## src/rtl/mips_cpu_pkg.sv

```systemverilog
// Shared types for the MIPS core: memory-op descriptor, access sizes,
// MEM-stage FSM states and exception codes.
package mips_cpu_pkg;

    typedef logic [4:0]  reg_enum;
    typedef logic [63:0] double_word_t;

    typedef enum logic [1:0] {
        SZ_B = 2'd0,
        SZ_H = 2'd1,
        SZ_W = 2'd2
    } memsz_enum;

    typedef struct packed {
        logic      ld;
        logic      st;
        memsz_enum sz;
        logic      uns;
    } memop_struct;

    typedef enum logic [1:0] {
        MS_IDLE = 2'd0,
        MS_REQ  = 2'd1,
        MS_DONE = 2'd2
    } mem_state_enum;

    typedef logic [1:0] excp_t;
    localparam excp_t EXC_NONE = 2'd0;
    localparam excp_t EXC_ADEL = 2'd1;
    localparam excp_t EXC_ADES = 2'd2;
    localparam excp_t EXC_DBE  = 2'd3;

endpackage

```

## src/rtl/mem_stage_if.sv

```systemverilog
// Data-bus bundle between the MEM stage (master) and the data memory (slave).
interface mem_stage_if;
    // Handshake: the master raises dbus_req with stable we/be/addr/wdata and holds
    // them until the slave pulses dbus_ack for exactly one cycle; dbus_rdata is
    // valid only in that ack cycle. The request drops the cycle after the ack.
    logic        dbus_req;
    logic        dbus_we;
    logic [3:0]  dbus_be;
    logic [31:0] dbus_addr;
    logic [31:0] dbus_wdata;
    logic        dbus_ack;
    logic [31:0] dbus_rdata;

    modport master (
        output dbus_req, dbus_we, dbus_be, dbus_addr, dbus_wdata,
        input  dbus_ack, dbus_rdata
    );

    modport slave (
        input  dbus_req, dbus_we, dbus_be, dbus_addr, dbus_wdata,
        output dbus_ack, dbus_rdata
    );
endinterface

```

## src/rtl/mem_lane_fmt.sv

```systemverilog
// Byte-lane formatting for the MEM stage: byte enables, store replication,
// misalign detection (request side) and load extract/extend (response side).
module mem_lane_fmt
    import mips_cpu_pkg::*;
(
    input  memsz_enum   sz,
    input  logic [1:0]  alo,
    input  logic [31:0] din,
    output logic [3:0]  be,
    output logic [31:0] wdata,
    output logic        misalign,
    input  memsz_enum   ld_sz,
    input  logic [1:0]  ld_alo,
    input  logic        ld_uns,
    input  logic [31:0] rdata,
    output logic [31:0] ld_data
);
    logic [31:0] lane;

    always_comb begin
        be       = 4'b1111;
        wdata    = din;
        misalign = 1'b0;
        case (sz)
            SZ_B: begin
                be    = 4'b0001 << alo;
                wdata = {4{din[7:0]}};
            end
            SZ_H: begin
                be       = 4'b0011 << alo;
                wdata    = {2{din[15:0]}};
                misalign = alo[0];
            end
            default: misalign = (alo != 2'b00);
        endcase
    end

    // Shift the addressed lane down to bit 0, then extend to 32 bits.
    assign lane = rdata >> {ld_alo, 3'b000};

    always_comb begin
        ld_data = lane;
        case (ld_sz)
            SZ_B:    ld_data = {{24{lane[7] & ~ld_uns}}, lane[7:0]};
            SZ_H:    ld_data = {{16{lane[15] & ~ld_uns}}, lane[15:0]};
            default: ld_data = lane;
        endcase
    end
endmodule

```

## src/rtl/mem_stage.sv

```systemverilog
// MIPS MEM stage: runs loads/stores over the req/ack data bus with a timeout,
// stalls upstream while an access is in flight and feeds MEM/WB.
module mem_stage
    import mips_cpu_pkg::*;
#(
    parameter int TIMEOUT_CYC = 255
)(
    input  logic          cpu_clk_50M,
    input  logic          cpu_rst_n,
    input  logic          mem_i_dm2rf,
    input  logic          mem_i_hilowe,
    input  logic          mem_i_rfwe,
    input  reg_enum       mem_i_rfwa,
    input  double_word_t  mem_i_mulres,
    input  logic [31:0]   mem_i_alures,
    input  logic [31:0]   mem_i_dmdin,
    input  memop_struct   mem_i_memop,
    mem_stage_if.master   dbus,
    output logic          mem_o_stall,
    output logic          mem_o_rfwe,
    output reg_enum       mem_o_rfwa,
    output logic          mem_o_hilowe,
    output double_word_t  mem_o_mulres,
    output logic [31:0]   mem_o_wbdata,
    output excp_t         mem_o_excp,
    output mem_state_enum mem_o_state
);
    localparam int CW = $clog2(TIMEOUT_CYC + 1);

    mem_state_enum state, state_nxt;
    logic [CW-1:0] cnt;
    logic          buserr;
    logic [31:0]   rdbuf;
    logic [1:0]    alo_q;
    memsz_enum     sz_q;
    logic          uns_q;

    logic [3:0]    fmt_be;
    logic [31:0]   fmt_wdata;
    logic [31:0]   fmt_ld;
    logic          misalign;
    logic          access;
    logic          timed_out;

    mem_lane_fmt u_fmt (
        .sz      (mem_i_memop.sz),
        .alo     (mem_i_alures[1:0]),
        .din     (mem_i_dmdin),
        .be      (fmt_be),
        .wdata   (fmt_wdata),
        .misalign(misalign),
        .ld_sz   (sz_q),
        .ld_alo  (alo_q),
        .ld_uns  (uns_q),
        .rdata   (dbus.dbus_rdata),
        .ld_data (fmt_ld)
    );

    assign access    = mem_i_memop.ld | mem_i_memop.st;
    // The REQ cycle in which cnt is TIMEOUT_CYC-1 is the last one allowed.
    assign timed_out = (cnt == CW'(TIMEOUT_CYC - 1));

    assign dbus.dbus_req = (state == MS_REQ);
    assign mem_o_rfwa    = mem_i_rfwa;
    assign mem_o_mulres  = mem_i_mulres;
    assign mem_o_state   = state;

    always_ff @(posedge cpu_clk_50M or negedge cpu_rst_n) begin
        if (!cpu_rst_n) begin
            state           <= MS_IDLE;
            cnt             <= '0;
            buserr          <= 1'b0;
            rdbuf           <= '0;
            dbus.dbus_we    <= 1'b0;
            dbus.dbus_be    <= '0;
            dbus.dbus_addr  <= '0;
            dbus.dbus_wdata <= '0;
            alo_q           <= '0;
            sz_q            <= SZ_B;
            uns_q           <= 1'b0;
        end else begin
            state <= state_nxt;
            case (state)
                MS_IDLE: if (access && !misalign) begin
                    dbus.dbus_we    <= mem_i_memop.st;
                    dbus.dbus_be    <= fmt_be;
                    dbus.dbus_addr  <= {mem_i_alures[31:2], 2'b00};
                    dbus.dbus_wdata <= fmt_wdata;
                    alo_q           <= mem_i_alures[1:0];
                    sz_q            <= mem_i_memop.sz;
                    uns_q           <= mem_i_memop.uns;
                end
                MS_REQ: if (dbus.dbus_ack) begin
                    rdbuf <= fmt_ld;
                end else begin
                    cnt <= cnt + 1'b1;
                    if (timed_out) buserr <= 1'b1;
                end
                MS_DONE: begin
                    cnt    <= '0;
                    buserr <= 1'b0;
                end
                default: ;
            endcase
        end
    end

    always_comb begin
        state_nxt    = state;
        mem_o_stall  = 1'b0;
        mem_o_rfwe   = mem_i_rfwe;
        mem_o_hilowe = mem_i_hilowe;
        mem_o_wbdata = mem_i_alures;
        mem_o_excp   = EXC_NONE;
        case (state)
            MS_IDLE: if (access) begin
                mem_o_rfwe   = 1'b0;
                mem_o_hilowe = 1'b0;
                if (misalign) begin
                    mem_o_excp = mem_i_memop.ld ? EXC_ADEL : EXC_ADES;
                end else begin
                    mem_o_stall = 1'b1;
                    state_nxt   = MS_REQ;
                end
            end
            MS_REQ: begin
                mem_o_stall  = 1'b1;
                mem_o_rfwe   = 1'b0;
                mem_o_hilowe = 1'b0;
                if (dbus.dbus_ack || timed_out) state_nxt = MS_DONE;
            end
            MS_DONE: begin
                // Held instruction retires on this edge; IDLE never sees it again.
                state_nxt = MS_IDLE;
                if (mem_i_dm2rf) mem_o_wbdata = rdbuf;
                if (buserr) begin
                    mem_o_excp   = EXC_DBE;
                    mem_o_rfwe   = 1'b0;
                    mem_o_hilowe = 1'b0;
                end
            end
            default: state_nxt = MS_IDLE;
        endcase
        if (!cpu_rst_n) begin
            mem_o_stall  = 1'b0;
            mem_o_rfwe   = 1'b0;
            mem_o_hilowe = 1'b0;
            mem_o_excp   = EXC_NONE;
        end
    end
endmodule
```

## src/flat_wrapper.sv

```systemverilog
// flat-port wrapper written by rule: the top's interface ports become plain ports
module mem_stage_flat import mips_cpu_pkg::*;
#(
    parameter int TIMEOUT_CYC = 255
)
  (cpu_clk_50M, cpu_rst_n, mem_i_dm2rf, mem_i_hilowe, mem_i_rfwe, mem_i_rfwa, mem_i_mulres, mem_i_alures, mem_i_dmdin, mem_i_memop, mem_o_stall, mem_o_rfwe, mem_o_rfwa, mem_o_hilowe, mem_o_mulres, mem_o_wbdata, mem_o_excp, mem_o_state, dbus_dbus_req, dbus_dbus_we, dbus_dbus_be, dbus_dbus_addr, dbus_dbus_wdata, dbus_dbus_ack, dbus_dbus_rdata);
  mem_stage_if dbus_i ();
  input  logic cpu_clk_50M;
  input  logic cpu_rst_n;
  input  logic mem_i_dm2rf;
  input  logic mem_i_hilowe;
  input  logic mem_i_rfwe;
  input  reg_enum mem_i_rfwa;
  input  double_word_t mem_i_mulres;
  input  logic [31:0] mem_i_alures;
  input  logic [31:0] mem_i_dmdin;
  input  memop_struct mem_i_memop;
  output logic mem_o_stall;
  output logic mem_o_rfwe;
  output reg_enum mem_o_rfwa;
  output logic mem_o_hilowe;
  output double_word_t mem_o_mulres;
  output logic [31:0] mem_o_wbdata;
  output excp_t mem_o_excp;
  output mem_state_enum mem_o_state;
  output wire logic [$bits(dbus_i.dbus_req)-1:0] dbus_dbus_req;
  output wire logic [$bits(dbus_i.dbus_we)-1:0] dbus_dbus_we;
  output wire logic [$bits(dbus_i.dbus_be)-1:0] dbus_dbus_be;
  output wire logic [$bits(dbus_i.dbus_addr)-1:0] dbus_dbus_addr;
  output wire logic [$bits(dbus_i.dbus_wdata)-1:0] dbus_dbus_wdata;
  input wire logic [$bits(dbus_i.dbus_ack)-1:0] dbus_dbus_ack;
  input wire logic [$bits(dbus_i.dbus_rdata)-1:0] dbus_dbus_rdata;
  assign dbus_dbus_req = dbus_i.dbus_req;
  assign dbus_dbus_we = dbus_i.dbus_we;
  assign dbus_dbus_be = dbus_i.dbus_be;
  assign dbus_dbus_addr = dbus_i.dbus_addr;
  assign dbus_dbus_wdata = dbus_i.dbus_wdata;
  assign dbus_i.dbus_ack = dbus_dbus_ack;
  assign dbus_i.dbus_rdata = dbus_dbus_rdata;
  mem_stage #(.TIMEOUT_CYC(TIMEOUT_CYC)) u_core (.cpu_clk_50M(cpu_clk_50M), .cpu_rst_n(cpu_rst_n), .mem_i_dm2rf(mem_i_dm2rf), .mem_i_hilowe(mem_i_hilowe), .mem_i_rfwe(mem_i_rfwe), .mem_i_rfwa(mem_i_rfwa), .mem_i_mulres(mem_i_mulres), .mem_i_alures(mem_i_alures), .mem_i_dmdin(mem_i_dmdin), .mem_i_memop(mem_i_memop), .dbus(dbus_i), .mem_o_stall(mem_o_stall), .mem_o_rfwe(mem_o_rfwe), .mem_o_rfwa(mem_o_rfwa), .mem_o_hilowe(mem_o_hilowe), .mem_o_mulres(mem_o_mulres), .mem_o_wbdata(mem_o_wbdata), .mem_o_excp(mem_o_excp), .mem_o_state(mem_o_state));
endmodule
```

## config.mk

```make
export PLATFORM = asap7
export DESIGN_NAME = mem_stage_flat
export DESIGN_NICKNAME = d
export VERILOG_FILES = /design/src/rtl/mips_cpu_pkg.sv /design/src/rtl/mem_stage_if.sv /design/src/rtl/mem_lane_fmt.sv /design/src/rtl/mem_stage.sv /design/src/flat_wrapper.sv
export SDC_FILE = /design/constraint.sdc
export NUM_CORES = 1
export LEC_CHECK = 0
export ABC_AREA = 1
export BUFFER_PORTS_ARGS = -buffer_cell BUFx2_ASAP7_75t_R
export CAP_MARGIN = 20
export CORE_ASPECT_RATIO = 0.9
export CORE_UTILIZATION = 30
export CORNER = TC
export CTS_CLUSTER_DIAMETER = 30
export CTS_CLUSTER_SIZE = 14
export DETAILED_ROUTE_END_ITERATION = 12
export PLACE_DENSITY = 0.58
export SYNTH_ARGS = -nofsm -noshare
export SYNTH_HDL_FRONTEND = slang
export SYNTH_HIERARCHICAL = 1
export SYNTH_MINIMUM_KEEP_SIZE = 0
export SYNTH_SLANG_ARGS = --single-unit
```

## constraint.sdc

```tcl
# times in ps, capacitances in fF
create_clock -name cpu_clk_50M -period 953 [get_ports cpu_clk_50M]
set_clock_uncertainty 20 [all_clocks]
set_input_delay 142.95 -clock cpu_clk_50M [delete_from_list [all_inputs] [get_ports cpu_clk_50M]]
set_output_delay 142.95 -clock cpu_clk_50M [all_outputs]
set_load 2 [all_outputs]
```

==> load_flow_metrics.sql, run 1 <==
INSERT INTO impl_metrics (metric_group, metric, value, unit) VALUES
('floorplan', 'io_pins', '354', ''),
('finish', 'area_delta_synth_final', '16.17', '%'),
('logic_synthesis', 'post_synth_inst_count', '868', ''),
('floorplan', 'row_count', '67', ''),
('power_and_ir_drop', 'power.density', '6950', 'nW/µm²'),
('setup_path', 'endpoint_required_time_on_the_critical_path', '790', 'ps'),
('detailed_routing', 'remaining_drc_errors', '0', ''),
('clock_tree', 'path_clk_slew', '15', 'ps'),
('timing', 'worst-slew-pin-transition', '248.6', 'ps'),
('logic_synthesis', 'mappedNetlistArea', '111.2', 'µm²'),
('placed_design', 'detailedPlacementHpwl', '2.142', 'mm'),
('clock_tree', 'h-tree-depth', '4', ''),
('logic_synthesis', 'synth.top_cell.area_share', '0.3922', ''),
('clock_tree', 'insertion_delay', '86', 'ps'),
('placed_design', 'place.gp.congestion', '0.5808', ''),
('detailed_routing', 'first_iter_violations', '138', ''),
('worst_hold_path', 'hold_path_depth', '1', ''),
('finish', 'net_count_final', '1267', ''),
('placed_design', 'place.port_buffers', '213', ''),
('logic_synthesis', 'yosysWarningCount', '34', ''),
('clock_tree', 'numClockSinks', '115', ''),
('global_routing', 'grt_pass1_vias', '7595', ''),
('clock_tree', 'number_of_buffers_on_the_longest_clock_path', '2', ''),
('finish', 'antenna-diode-count', '0', ''),
('finish', 'fraction_of_final_layout_cells_with_drive_strength_greater_than_1', '0.3859', ''),
('power_and_ir_drop', 'total_power', '897.5', 'µW'),
('timing', 'hold_viol_final', '0', ''),
('floorplan', 'initial_core_util', '0.3034', ''),
('floorplan', 'floorplan.die_area', '451.6', 'µm²'),
('setup_path', 'reg2regPathDepth', '8', ''),
('global_routing', 'global_route_wire_length_before_repair', '4.376', 'mm'),
('detailed_routing', 'firstDrtPassIters', '4', ''),
('finish', 'multi_input_logic_area', '49.97', 'µm²'),
('timing', 'report.final.setup_viol', '0', ''),
('clock_tree', 'hold_buffers', '0', ''),
('logic_synthesis', 'synth-seq-area-share', '0.3922', ''),
('timing', 'fmax', '1637', 'MHz'),
('finish', 'mostFrequentLayoutCells', '214 x BUFx2_ASAP7_75t_R, 115 x DFFASRHQNx1_ASAP7_75t_R, 115 x TIEHIx1_ASAP7_75t_R', ''),
('global_routing', 'globalRouteTotalUtil', '0.07892', ''),
('detailed_routing', 'postRouteWirelength', '2.984', 'mm'),
('finish', 'seq_area', '43.59', 'µm²'),
('clock_tree', 'cts_resized', '0', ''),
('timing', 'hold-worst-slack', '38.32', 'ps'),
('detailed_routing', 'routed_via_density', '6.769', ''),
('timing', 'fin_crit', '611.1', 'ps'),
('detailed_routing', 'wl_per_cell', '2.410', 'µm'),
('floorplan', 'placeableCoreArea', '366.3', 'µm²'),
('setup_path', 'critical_path_peak_fanout', '64', ''),
('detailed_routing', 'via_count', '8380', ''),
('finish', 'final_common_cell', 'BUFx2_ASAP7_75t_R', ''),
('global_routing', 'grt-ovfl-total', '0', ''),
('global_routing', 'grt_max_degree', '76', ''),
('detailed_routing', 'drtAntennaViolNets', '0', ''),
('clock_tree', 'numCtsBuffers', '17', ''),
('clock_tree', 'ctsRootBufferMaster', 'BUFx4_ASAP7_75t_R', ''),
('timing', 'tns_setup', '0', 'ps'),
('timing', 'report.final.slew_viol_count', '0', ''),
('setup_path', 'worst-endpoint-arrival', '448', 'ps'),
('setup_path', 'worst_path_class_setup', 'reg -> out', ''),
('setup_path', 'endpoint_class_of_the_critical_path', 'output port', ''),
('timing', 'rsz0062_at_grt', 'no', ''),
('logic_synthesis', 'synth.ff_latch_count', '115', ''),
('floorplan', 'die_width', '22.29', 'µm'),
('power_and_ir_drop', 'leakagePower', '0.08995', 'µW'),
('clock_tree', 'cts_post_setup_buffers_inserted', '0', ''),
('status', 'status', 'complete, no violations', ''),
('logic_synthesis', 'ys_top_cells_by_area', 'DFFASRHQNx1_ASAP7_75t_R 39%, AO21x1_ASAP7_75t_R 6.7%, AND3x1_ASAP7_75t_R 6.6%, BUFx2_ASAP7_75t_R 6.5%, AO21x2_ASAP7_75t_R 6.4%', ''),
('job', 'maxCapViolations', '0', ''),
('setup_path', 'critical_path.startpoint_type', 'register', ''),
('timing', 'timing.max_slew.rel_slack', '0.2232', ''),
('finish', 'fillers', '1887', ''),
('floorplan', 'die_h', '20.26', 'µm'),
('logic_synthesis', 'syn-mean-instance-area', '0.1281', 'µm²'),
('worst_hold_path', 'hold_path_class', 'reg -> reg', ''),
('logic_synthesis', 'yosys.cell_types.count', '35', ''),
('timing', 'final_min_period_over_clock_period', '0.6412', ''),
('clock_tree', 'cts_tree', 'done', ''),
('logic_synthesis', 'synthDominantAreaCellType', 'DFFASRHQNx1_ASAP7_75t_R', ''),
('power_and_ir_drop', 'irDropWorstVdd', '2220', 'µV');
-- synthesized netlist by cell type, drive strengths merged --
cell type	count
AND2	26
AO221	8
OR2	1
NOR2	52
AOI21	15
NAND2	89
TIELO	1
BUF	129
XOR2	2
AND3	84
TIEHI	1
AO22	1
OA211	7
OR3	1
OAI21	17
DFFASRHQN	115
OA21	42
NAND3	7
INV	113
AO21	155
OR4	1
NOR3	1
-- layout make-up --
| cell class | count | share of cell area |
|---|---|---|
| well taps | 134 | 0.03026 |
| flip-flops and latches | 115 | 0.3376 |
| repair buffers | 218 | 0.1237 |
| tie cells | 117 | 0.03963 |
| clock inverters | 8 | 0.005984 |
| inverters | 113 | 0.04098 |
| clock buffers | 24 | 0.03489 |
| multi-input cells | 509 | 0.3869 |
-- registers in the layout, summed over array words and instances (netlist names), 2 cells and up --
signal,count
u_core/dbus.dbus_wdata,32
u_core/rdbuf,32
u_core/dbus.dbus_addr,30
u_core/cnt,8
u_core/dbus.dbus_be,4
u_core/alo_q,2
u_core/mem_o_state,2
u_core/sz_q,2
-- final timing paths --
kind / start / slack (ps) / to
max: u_core/mem_o_state[1] / 342 / mem_o_wbdata[0]
min: u_core/cnt[3] / 38 / u_core/cnt[3]
max reg2reg: u_core/alo_q[0] / 426 / u_core/rdbuf[16]
min reg2reg: u_core/cnt[3] / 38 / u_core/cnt[3]
max in group asynchronous: cpu_rst_n / 731 / u_core/dbus.dbus_wdata[13]
min in group asynchronous: cpu_rst_n / 45 / u_core/rdbuf[22]
-- layer usage --
metal  track usage  vias up  routed length, µm
M4         0.02892      272                251
M3          0.1394      511               1290
M7               0        -                  0
M5         0.03653       52                225
M2          0.1791     4482               1175
M1               -     3063                  -
M6         0.01087        0                 41
-- worst max-delay path, cell delays in order, from the launching register on --
cell	delay [ps]
DFFASRHQNx1_ASAP7_75t_R	108
INVx8_ASAP7_75t_R	22
AND3x1_ASAP7_75t_R	27
BUFx3_ASAP7_75t_R	82
OA21x2_ASAP7_75t_R	54
BUFx2_ASAP7_75t_R	24
-- where the power goes --
part / internal [µW] / switching [µW] / total (µW) / leakage [µW]
Sequential: 222 / 33.9 / 256 / 0.0190
Clock: 101 / 67.4 / 168 / 0.00758
Combinational: 211 / 262 / 473 / 0.0634
-- stage by stage --
| step | setup slack, ps | instance area [µm²] | util | cells |
|---|---|---|---|---|
| global route | 319.5 | 129.1 | 0.3525 | 1238 |
| global placement | 347.4 | 123.9 | 0.3381 | 1206 |
| floorplan | 443.1 | 116.2 | - | 983 |
| finish | 341.9 | 129.1 | 0.3525 | 1238 |
| CTS | 344.0 | 129.1 | 0.3525 | 1238 |
| detailed placement | 345.6 | 123.9 | 0.3381 | 1206 |
-- kinds of logic after synthesis --
family,share of synthesized area
and+or+nand+nor,0.2243
xor gates and xnor gates,0.002886
buffers and inverters,0.1575
AOI/OAI and AO/OA,0.2223
other,0.0007870
DFF,0.3922
No activity file was read; power rests on OpenSTA's default activity.
==> run 2, diff against run 1 <==
--- a/config.mk
+++ b/config.mk
@@ -14,7 +14,7 @@
 export CTS_CLUSTER_DIAMETER = 30
 export CTS_CLUSTER_SIZE = 14
 export DETAILED_ROUTE_END_ITERATION = 12
-export PLACE_DENSITY = 0.58
+export PLACE_DENSITY = 0.6
 export SYNTH_ARGS = -nofsm -noshare
 export SYNTH_HDL_FRONTEND = slang
 export SYNTH_HIERARCHICAL = 1
==> constraint.sdc (replaced) <==
# times in ps, capacitances in fF
create_clock -name cpu_clk_50M -period 500 [get_ports cpu_clk_50M]
set_clock_uncertainty 20 [all_clocks]
set_input_delay 75 -clock cpu_clk_50M [delete_from_list [all_inputs] [get_ports cpu_clk_50M]]
set_output_delay 75 -clock cpu_clk_50M [all_outputs]
set_load 2 [all_outputs]
==> run 2 against run 1 <==
  * Worst hold slack worse by 32 ps
  * Largest cell class unchanged
  * Power is 90% higher
  * Critical path type unchanged
  * Critical endpoint is now mem_o_wbdata[20]
  * Register-to-register slack worse by 290 ps
  * Final area is 1.7% higher
  * Clock power is 85% higher
  * Highest routed layer unchanged
  * Via count is 0.72% higher
  * Sequential power is 91% higher
==> load_flow_metrics.sql, run 2 (same netlist as run 1, synthesis figures left out) <==
INSERT INTO impl_metrics (metric_group, metric, value, unit) VALUES
('power_and_ir_drop', 'power_frac_seq', '0.287', ''),
('setup_path', 'critPathMostFrequentCell', 'BUFx6f_ASAP7_75t_R', ''),
('global_routing', 'grt_max_degree', '73', ''),
('timing', 'hold_viol_final', '0', ''),
('timing', 'worst-slew-pin-transition', '194.5', 'ps'),
('worst_hold_path', 'hold_path_class', 'in -> reg', ''),
('timing', 'fmax', '2114', 'MHz'),
('placed_design', 'place.gp.congestion', '0.5675', ''),
('floorplan', 'floorplan.die_area', '451.6', 'µm²'),
('timing', 'report.final.slew_viol_count', '0', ''),
('clock_tree', 'path_clk_slew', '16', 'ps'),
('timing', 'report.final.setup_viol', '0', ''),
('floorplan', 'initial_core_util', '0.3034', ''),
('floorplan', 'io_pins', '354', ''),
('setup_path', 'worst-endpoint-arrival', '378', 'ps'),
('power_and_ir_drop', 'power.density', '13000', 'nW/µm²'),
('setup_path', 'endpoint_required_time_on_the_critical_path', '405', 'ps'),
('finish', 'area_delta_synth_final', '18.17', '%'),
('floorplan', 'row_count', '67', ''),
('detailed_routing', 'postRouteWirelength', '3.016', 'mm'),
('timing', 'fin_crit', '473.0', 'ps'),
('power_and_ir_drop', 'power.switching_fraction', '0.4179', ''),
('power_and_ir_drop', 'irDropWorstVdd', '4350', 'µV'),
('clock_tree', 'numClockSinks', '115', ''),
('setup_path', 'endpoint_class_of_the_critical_path', 'output port', ''),
('setup_path', 'critical_path.startpoint_type', 'register', ''),
('power_and_ir_drop', 'p_int', '994.0', 'µW'),
('finish', 'post-route-util', '0.3586', ''),
('timing', 'timing.max_slew.rel_slack', '0.3923', ''),
('finish', 'top_regs', 'u_core/dbus.dbus_wdata: 32 flops, u_core/rdbuf: 32 flops, u_core/dbus.dbus_addr: 30 flops', ''),
('detailed_routing', 'via_count', '8440', ''),
('global_routing', 'grt-ovfl-total', '0', ''),
('power_and_ir_drop', 'leakagePower', '0.09180', 'µW'),
('power_and_ir_drop', 'pwr-share-clk', '0.182', ''),
('setup_path', 'critical_path_peak_fanout', '64', ''),
('floorplan', 'die_width', '22.29', 'µm'),
('floorplan', 'placeableCoreArea', '366.3', 'µm²'),
('finish', 'mostFrequentLayoutCells', '226 x BUFx2_ASAP7_75t_R, 115 x DFFASRHQNx1_ASAP7_75t_R, 115 x TIEHIx1_ASAP7_75t_R', ''),
('detailed_routing', 'first_iter_violations', '206', ''),
('detailed_routing', 'routed_via_density', '6.704', ''),
('power_and_ir_drop', 'power_switching', '713.6', 'µW'),
('clock_tree', 'numCtsBuffers', '17', ''),
('clock_tree', 'ctsRootBufferMaster', 'BUFx4_ASAP7_75t_R', ''),
('setup_path', 'worst_path_class_setup', 'reg -> out', ''),
('setup_path', 'slowest_stage', 'DFFASRHQNx1_ASAP7_75t_R', ''),
('timing', 'tns_setup', '0', 'ps'),
('status', 'status', 'complete, no violations', ''),
('clock_tree', 'insertion_delay', '86', 'ps'),
('global_routing', 'grt_pass1_vias', '7731', ''),
('global_routing', 'globalRouteTotalUtil', '0.07995', ''),
('setup_path', 'path_cells', 'BUFx6f -> INVx8 -> AND3x1 -> BUFx6f -> NAND2x1 -> OA21x2 -> BUFx2', ''),
('finish', 'antenna-diode-count', '0', ''),
('global_routing', 'global_route_wire_length_before_repair', '4.427', 'mm'),
('clock_tree', 'cts_tree', 'done', ''),
('placed_design', 'place.port_buffers', '213', ''),
('finish', 'net_count_final', '1288', ''),
('detailed_routing', 'drtAntennaViolNets', '0', ''),
('finish', 'final_common_cell', 'BUFx2_ASAP7_75t_R', ''),
('timing', 'rsz0062_at_grt', 'no', ''),
('placed_design', 'detailedPlacementHpwl', '2.241', 'mm'),
('setup_path', 'cp_slowest_stage_delay', '78', 'ps'),
('clock_tree', 'number_of_buffers_on_the_longest_clock_path', '2', ''),
('floorplan', 'die_h', '20.26', 'µm'),
('clock_tree', 'h-tree-depth', '4', ''),
('detailed_routing', 'wl_per_cell', '2.396', 'µm'),
('timing', 'final_min_period_over_clock_period', '0.9461', ''),
('detailed_routing', 'remaining_drc_errors', '0', ''),
('power_and_ir_drop', 'power.combinational.fraction', '0.531', ''),
('job', 'maxCapViolations', '0', ''),
('finish', 'fraction_of_final_layout_cells_with_drive_strength_greater_than_1', '0.3973', ''),
('detailed_routing', 'firstDrtPassIters', '4', '');
[run 2: cell types whose count changed in the layout (fill, tap and decap cells not counted)]
cell,previous run,this run
CKINVDCx5p33_ASAP7_75t_R,0,1
BUFx2_ASAP7_75t_R,214,226
INVx4_ASAP7_75t_R,4,7
BUFx3_ASAP7_75t_R,6,10
BUFx10_ASAP7_75t_R,20,17
INVx3_ASAP7_75t_R,3,2
BUFx6f_ASAP7_75t_R,0,3
INVx6_ASAP7_75t_R,2,4
BUFx8_ASAP7_75t_R,1,0
CKINVDCx6p67_ASAP7_75t_R,0,2
INVx5_ASAP7_75t_R,4,3
[run 2: worst paths after layout]
| kind | from | slack (ps) | to | cells after the start |
|---|---|---|---|---|
| max in group asynchronous | cpu_rst_n | 373 | u_core/dbus.dbus_wdata[4] | 3 |
| hold reg to reg | u_core/cnt[6] | 38 | u_core/cnt[6] | 1 |
| hold / removal | mem_i_alures[5] | 6 | u_core/dbus.dbus_addr[5] | 3 |
| min in group asynchronous | cpu_rst_n | 30 | u_core/rdbuf[15] | 3 |
| setup / recovery | u_core/mem_o_state[1] | 27 | mem_o_wbdata[20] | 7 |
| setup reg to reg | u_core/mem_o_state[0] | 132 | u_core/dbus.dbus_wdata[11] | 5 |
[run 2: worst max-delay path: cells and delay by family (launching register included)]
family | cells | cell delay [ps]
buffers and inverters | 4 | 114
DFF | 1 | 78
and+or+nand+nor | 2 | 46
AOI/OAI and AO/OA | 1 | 23
[run 2: timing repair]
item,in CTS,in global routing
setup buffers,0,1
endpoints found under the setup margin,0,15
hold endpoints to repair,26,11
hold buffers,3,11
gates resized for setup,0,0
[run 2: layer usage]
metal	GRT usage	up-vias	wire length, µm	share of wire
M1	-	3105	-	-
M2	0.1774	4536	1181	0.39
M3	0.1442	490	1301	0.43
M4	0.02892	251	241	0.080
M5	0.03770	58	249	0.083
M6	0.01156	0	43	0.014
M7	0	-	0	0
[run 2: through the flow]
stage	cells	total power (µW)	setup WS [ps]	area [µm²]	hold WS [ps]
floorplan	983	1272	126.0	116.2	33.84
global placement	1212	1399	124.2	124.5	38.74
detailed placement	1212	1403	117.0	124.5	38.98
CTS	1247	1717	21.34	130.4	0.6687
global route	1259	1777	12.24	131.4	0.01864
finish	1259	1708	26.97	131.4	5.948
[run 2: layout make-up]
type	instances	area, µm²
tie cells	117	5.118
well taps	134	3.907
repair buffers	239	17.79
clock buffers	18	3.572
flip-flops and latches	115	43.59
inverters	113	5.293
clock inverters	14	2.114
fillers	1877	235.0
multi-input cells	509	49.97
[run 2: power groups by stage]
stage                     Combinational [µW]  Clock, µW  Sequential [µW]
after global routing                     955        325              497
after detailed placement                 902          0              501
after floorplan                          794          0              479
after CTS                                906        315              496
final                                    907        311              490
after global placement                   899          0              501
==> run 3, diff against run 2 <==
--- a/config.mk
+++ b/config.mk
@@ -14,7 +14,7 @@
 export CTS_CLUSTER_DIAMETER = 30
 export CTS_CLUSTER_SIZE = 14
 export DETAILED_ROUTE_END_ITERATION = 12
-export PLACE_DENSITY = 0.6
+export PLACE_DENSITY = 0.58
 export SYNTH_ARGS = -nofsm -noshare
 export SYNTH_HDL_FRONTEND = slang
 export SYNTH_HIERARCHICAL = 1
==> constraint.sdc (replaced) <==
# times in ps, capacitances in fF
create_clock -name cpu_clk_50M -period 580 [get_ports cpu_clk_50M]
set_clock_uncertainty 20 [all_clocks]
set_input_delay 87 -clock cpu_clk_50M [delete_from_list [all_inputs] [get_ports cpu_clk_50M]]
set_output_delay 87 -clock cpu_clk_50M [all_outputs]
set_load 2 [all_outputs]
==> run 3 against run 2 <==
  * Wire length down 1.5%
  * Sequential cell count is the same
  * Sequential share of layout area is 0.33 points higher
  * Final cell count decreased by 1.2%
  * Worst hold slack better by 2.6 ps
  * Clock-buffer cell count increased by 2
  * Utilization shrank 0.35 points
  * Combinational power down 14%
  * Largest cell class unchanged
  * Highest routed layer unchanged
==> load_flow_metrics.sql, run 3 (same netlist as run 1, synthesis figures left out) <==
INSERT INTO impl_metrics (metric_group, metric, value, unit) VALUES
('status', 'status', 'complete, no violations', ''),
('power_and_ir_drop', 'power.density', '11350', 'nW/µm²'),
('timing', 'final_min_period_over_clock_period', '0.9198', ''),
('finish', 'final_common_cell', 'BUFx2_ASAP7_75t_R', ''),
('floorplan', 'row_count', '67', ''),
('placed_design', 'detailedPlacementHpwl', '2.201', 'mm'),
('timing', 'report.final.slew_viol_count', '0', ''),
('setup_path', 'slowest_stage', 'DFFASRHQNx1_ASAP7_75t_R', ''),
('detailed_routing', 'drtAntennaViolNets', '0', ''),
('clock_tree', 'numClockSinks', '115', ''),
('finish', 'top_regs', 'u_core/dbus.dbus_wdata: 32 flops, u_core/rdbuf: 32 flops, u_core/dbus.dbus_addr: 30 flops', ''),
('finish', 'mostFrequentLayoutCells', '213 x BUFx2_ASAP7_75t_R, 115 x DFFASRHQNx1_ASAP7_75t_R, 115 x TIEHIx1_ASAP7_75t_R', ''),
('detailed_routing', 'postRouteWirelength', '2.970', 'mm'),
('clock_tree', 'numCtsBuffers', '17', ''),
('floorplan', 'floorplan.die_area', '451.6', 'µm²'),
('placed_design', 'place.port_buffers', '213', ''),
('timing', 'fmax', '1875', 'MHz'),
('timing', 'timing.max_slew.rel_slack', '0.1721', ''),
('clock_tree', 'number_of_buffers_on_the_longest_clock_path', '2', ''),
('setup_path', 'worst-endpoint-arrival', '426', 'ps'),
('detailed_routing', 'first_iter_violations', '217', ''),
('detailed_routing', 'wl_per_cell', '2.387', 'µm'),
('global_routing', 'grt_max_degree', '85', ''),
('detailed_routing', 'routed_via_density', '6.713', ''),
('clock_tree', 'cts_resized', '0', ''),
('detailed_routing', 'remaining_drc_errors', '0', ''),
('clock_tree', 'hold_buffers', '1', ''),
('setup_path', 'cpLargestDelayFamily', 'simple AND/OR/NAND/NOR gates', ''),
('setup_path', 'worst_path_class_setup', 'reg -> out', ''),
('finish', 'area_delta_synth_final', '17.00', '%'),
('clock_tree', 'insertion_delay', '86', 'ps'),
('clock_tree', 'cts_post_setup_buffers_inserted', '0', ''),
('setup_path', 'cp_slowest_stage_delay', '107', 'ps'),
('global_routing', 'grt-ovfl-total', '0', ''),
('timing', 'worst-slew-pin-transition', '264.9', 'ps'),
('timing', 'fin_crit', '533.5', 'ps'),
('finish', 'final_design_area_excluding_fillers', '130.1', 'µm²'),
('setup_path', 'critical_path.startpoint_type', 'register', ''),
('global_routing', 'grt_pass1_vias', '7575', ''),
('timing', 'report.final.setup_viol', '0', ''),
('global_routing', 'global_route_wire_length_before_repair', '4.370', 'mm'),
('placed_design', 'place.gp.congestion', '0.5674', ''),
('clock_tree', 'path_clk_slew', '15', 'ps'),
('detailed_routing', 'via_count', '8351', ''),
('setup_path', 'reg2reg_slack', '157', 'ps'),
('detailed_routing', 'firstDrtPassIters', '4', ''),
('setup_path', 'r2r_path_end', 'u_core/rdbuf[20]', ''),
('clock_tree', 'cts_tree', 'done', ''),
('finish', 'net_count_final', '1273', ''),
('finish', 'fraction_of_final_layout_cells_with_drive_strength_greater_than_1', '0.3892', ''),
('timing', 'rsz0062_at_grt', 'no', ''),
('power_and_ir_drop', 'irDropWorstVdd', '3044', 'µV'),
('timing', 'hold_viol_final', '0', ''),
('setup_path', 'path_cells', 'INVx8 -> AND3x1 -> BUFx3 -> NAND2x1 -> OA21x2 -> BUFx2', ''),
('setup_path', 'rr_startpoint', 'u_core/alo_q[0]', ''),
('setup_path', 'critical_path_peak_fanout', '15', ''),
('clock_tree', 'h-tree-depth', '4', ''),
('setup_path', 'reg2regPathDepth', '8', ''),
('setup_path', 'endpoint_class_of_the_critical_path', 'output port', ''),
('worst_hold_path', 'hold_path_class', 'in -> async', ''),
('floorplan', 'placeableCoreArea', '366.3', 'µm²'),
('timing', 'tns_setup', '0', 'ps'),
('placed_design', 'dpl-instance-area', '124.5', 'µm²'),
('finish', 'post-route-util', '0.3550', ''),
('finish', 'antenna-diode-count', '0', ''),
('floorplan', 'io_pins', '354', ''),
('job', 'maxCapViolations', '0', ''),
('global_routing', 'globalRouteTotalUtil', '0.07846', ''),
('setup_path', 'cp_num_buf_inv', '3', ''),
('floorplan', 'die_width', '22.29', 'µm'),
('floorplan', 'initial_core_util', '0.3034', ''),
('setup_path', 'endpoint_required_time_on_the_critical_path', '473', 'ps'),
('floorplan', 'die_h', '20.26', 'µm'),
('clock_tree', 'ctsRootBufferMaster', 'BUFx4_ASAP7_75t_R', ''),
('power_and_ir_drop', 'leakagePower', '0.09079', 'µW'),
('setup_path', 'startpoint', 'u_core/mem_o_state[1]', '');
-- run 3: cell count changes in the layout (fill, tap and decap cells not counted) --
cell                      previous run  this run
BUFx10_ASAP7_75t_R                  17        18
BUFx2_ASAP7_75t_R                  226       213
BUFx3_ASAP7_75t_R                   10         8
BUFx8_ASAP7_75t_R                    0         1
CKINVDCx5p33_ASAP7_75t_R             1         2
CKINVDCx6p67_ASAP7_75t_R             2         0
INVx3_ASAP7_75t_R                    2         5
INVx4_ASAP7_75t_R                    7         3
INVx5_ASAP7_75t_R                    3         6
INVx6_ASAP7_75t_R                    4         1
-- run 3: metrics by stage --
step                      total power, µW  hold slack [ps]  instances  setup WS [ps]
after floorplan                      1097            36.42        983          182.0
after global placement               1210            38.69       1211          140.7
after detailed placement             1213            39.06       1211          134.5
after CTS                            1486            9.430       1244          39.62
after global routing                 1535            5.406       1244          24.44
final                                1476            8.573       1244          46.54
-- run 3: how the worst max path moves through the flow --
stage / end / slack, ps / cells past startpoint
6_report: mem_o_wbdata[10] / 47 / 6
5_1_grt: mem_o_wbdata[8] / 24 / 6
4_1_cts: mem_o_wbdata[4] / 40 / 6
3_5_place_dp: mem_o_wbdata[4] / 134 / 6
3_3_place_gp: mem_o_wbdata[10] / 141 / 6
2_1_floorplan: mem_o_stall / 182 / 7
-- run 3: routing by layer --
layer | GRT usage | wire length [µm] | vias to the layer above
M3 | 0.1331 | 1256 | 481
M7 | 0 | 0 | -
M5 | 0.03941 | 229 | 52
M4 | 0.02875 | 249 | 266
M6 | 0.01087 | 41 | 0
M2 | 0.1820 | 1193 | 4477
M1 | - | - | 3075
-- run 3: area by class of cell --
cell class	instances	area [µm²]
clock inverter	12	1.560
tie	117	5.118
fill	1853	236.3
tap	134	3.907
clock buffer	20	3.951
sequential	115	43.59
timing repair buffer	224	16.66
multi-input combinational	509	49.97
inverter	113	5.293
-- run 3: worst register-to-register path, delay by kind of cell (launching register included) --
family | cells | stage delay, ps
simple gates | 2 | 59
buf+inv | 2 | 84
compound gates | 4 | 192
flops | 1 | 60
-- run 3: where the power goes --
part	internal, µW	switching, µW
Sequential	365	58.8
Combinational	350	430
Clock	152	119
Total	867	608
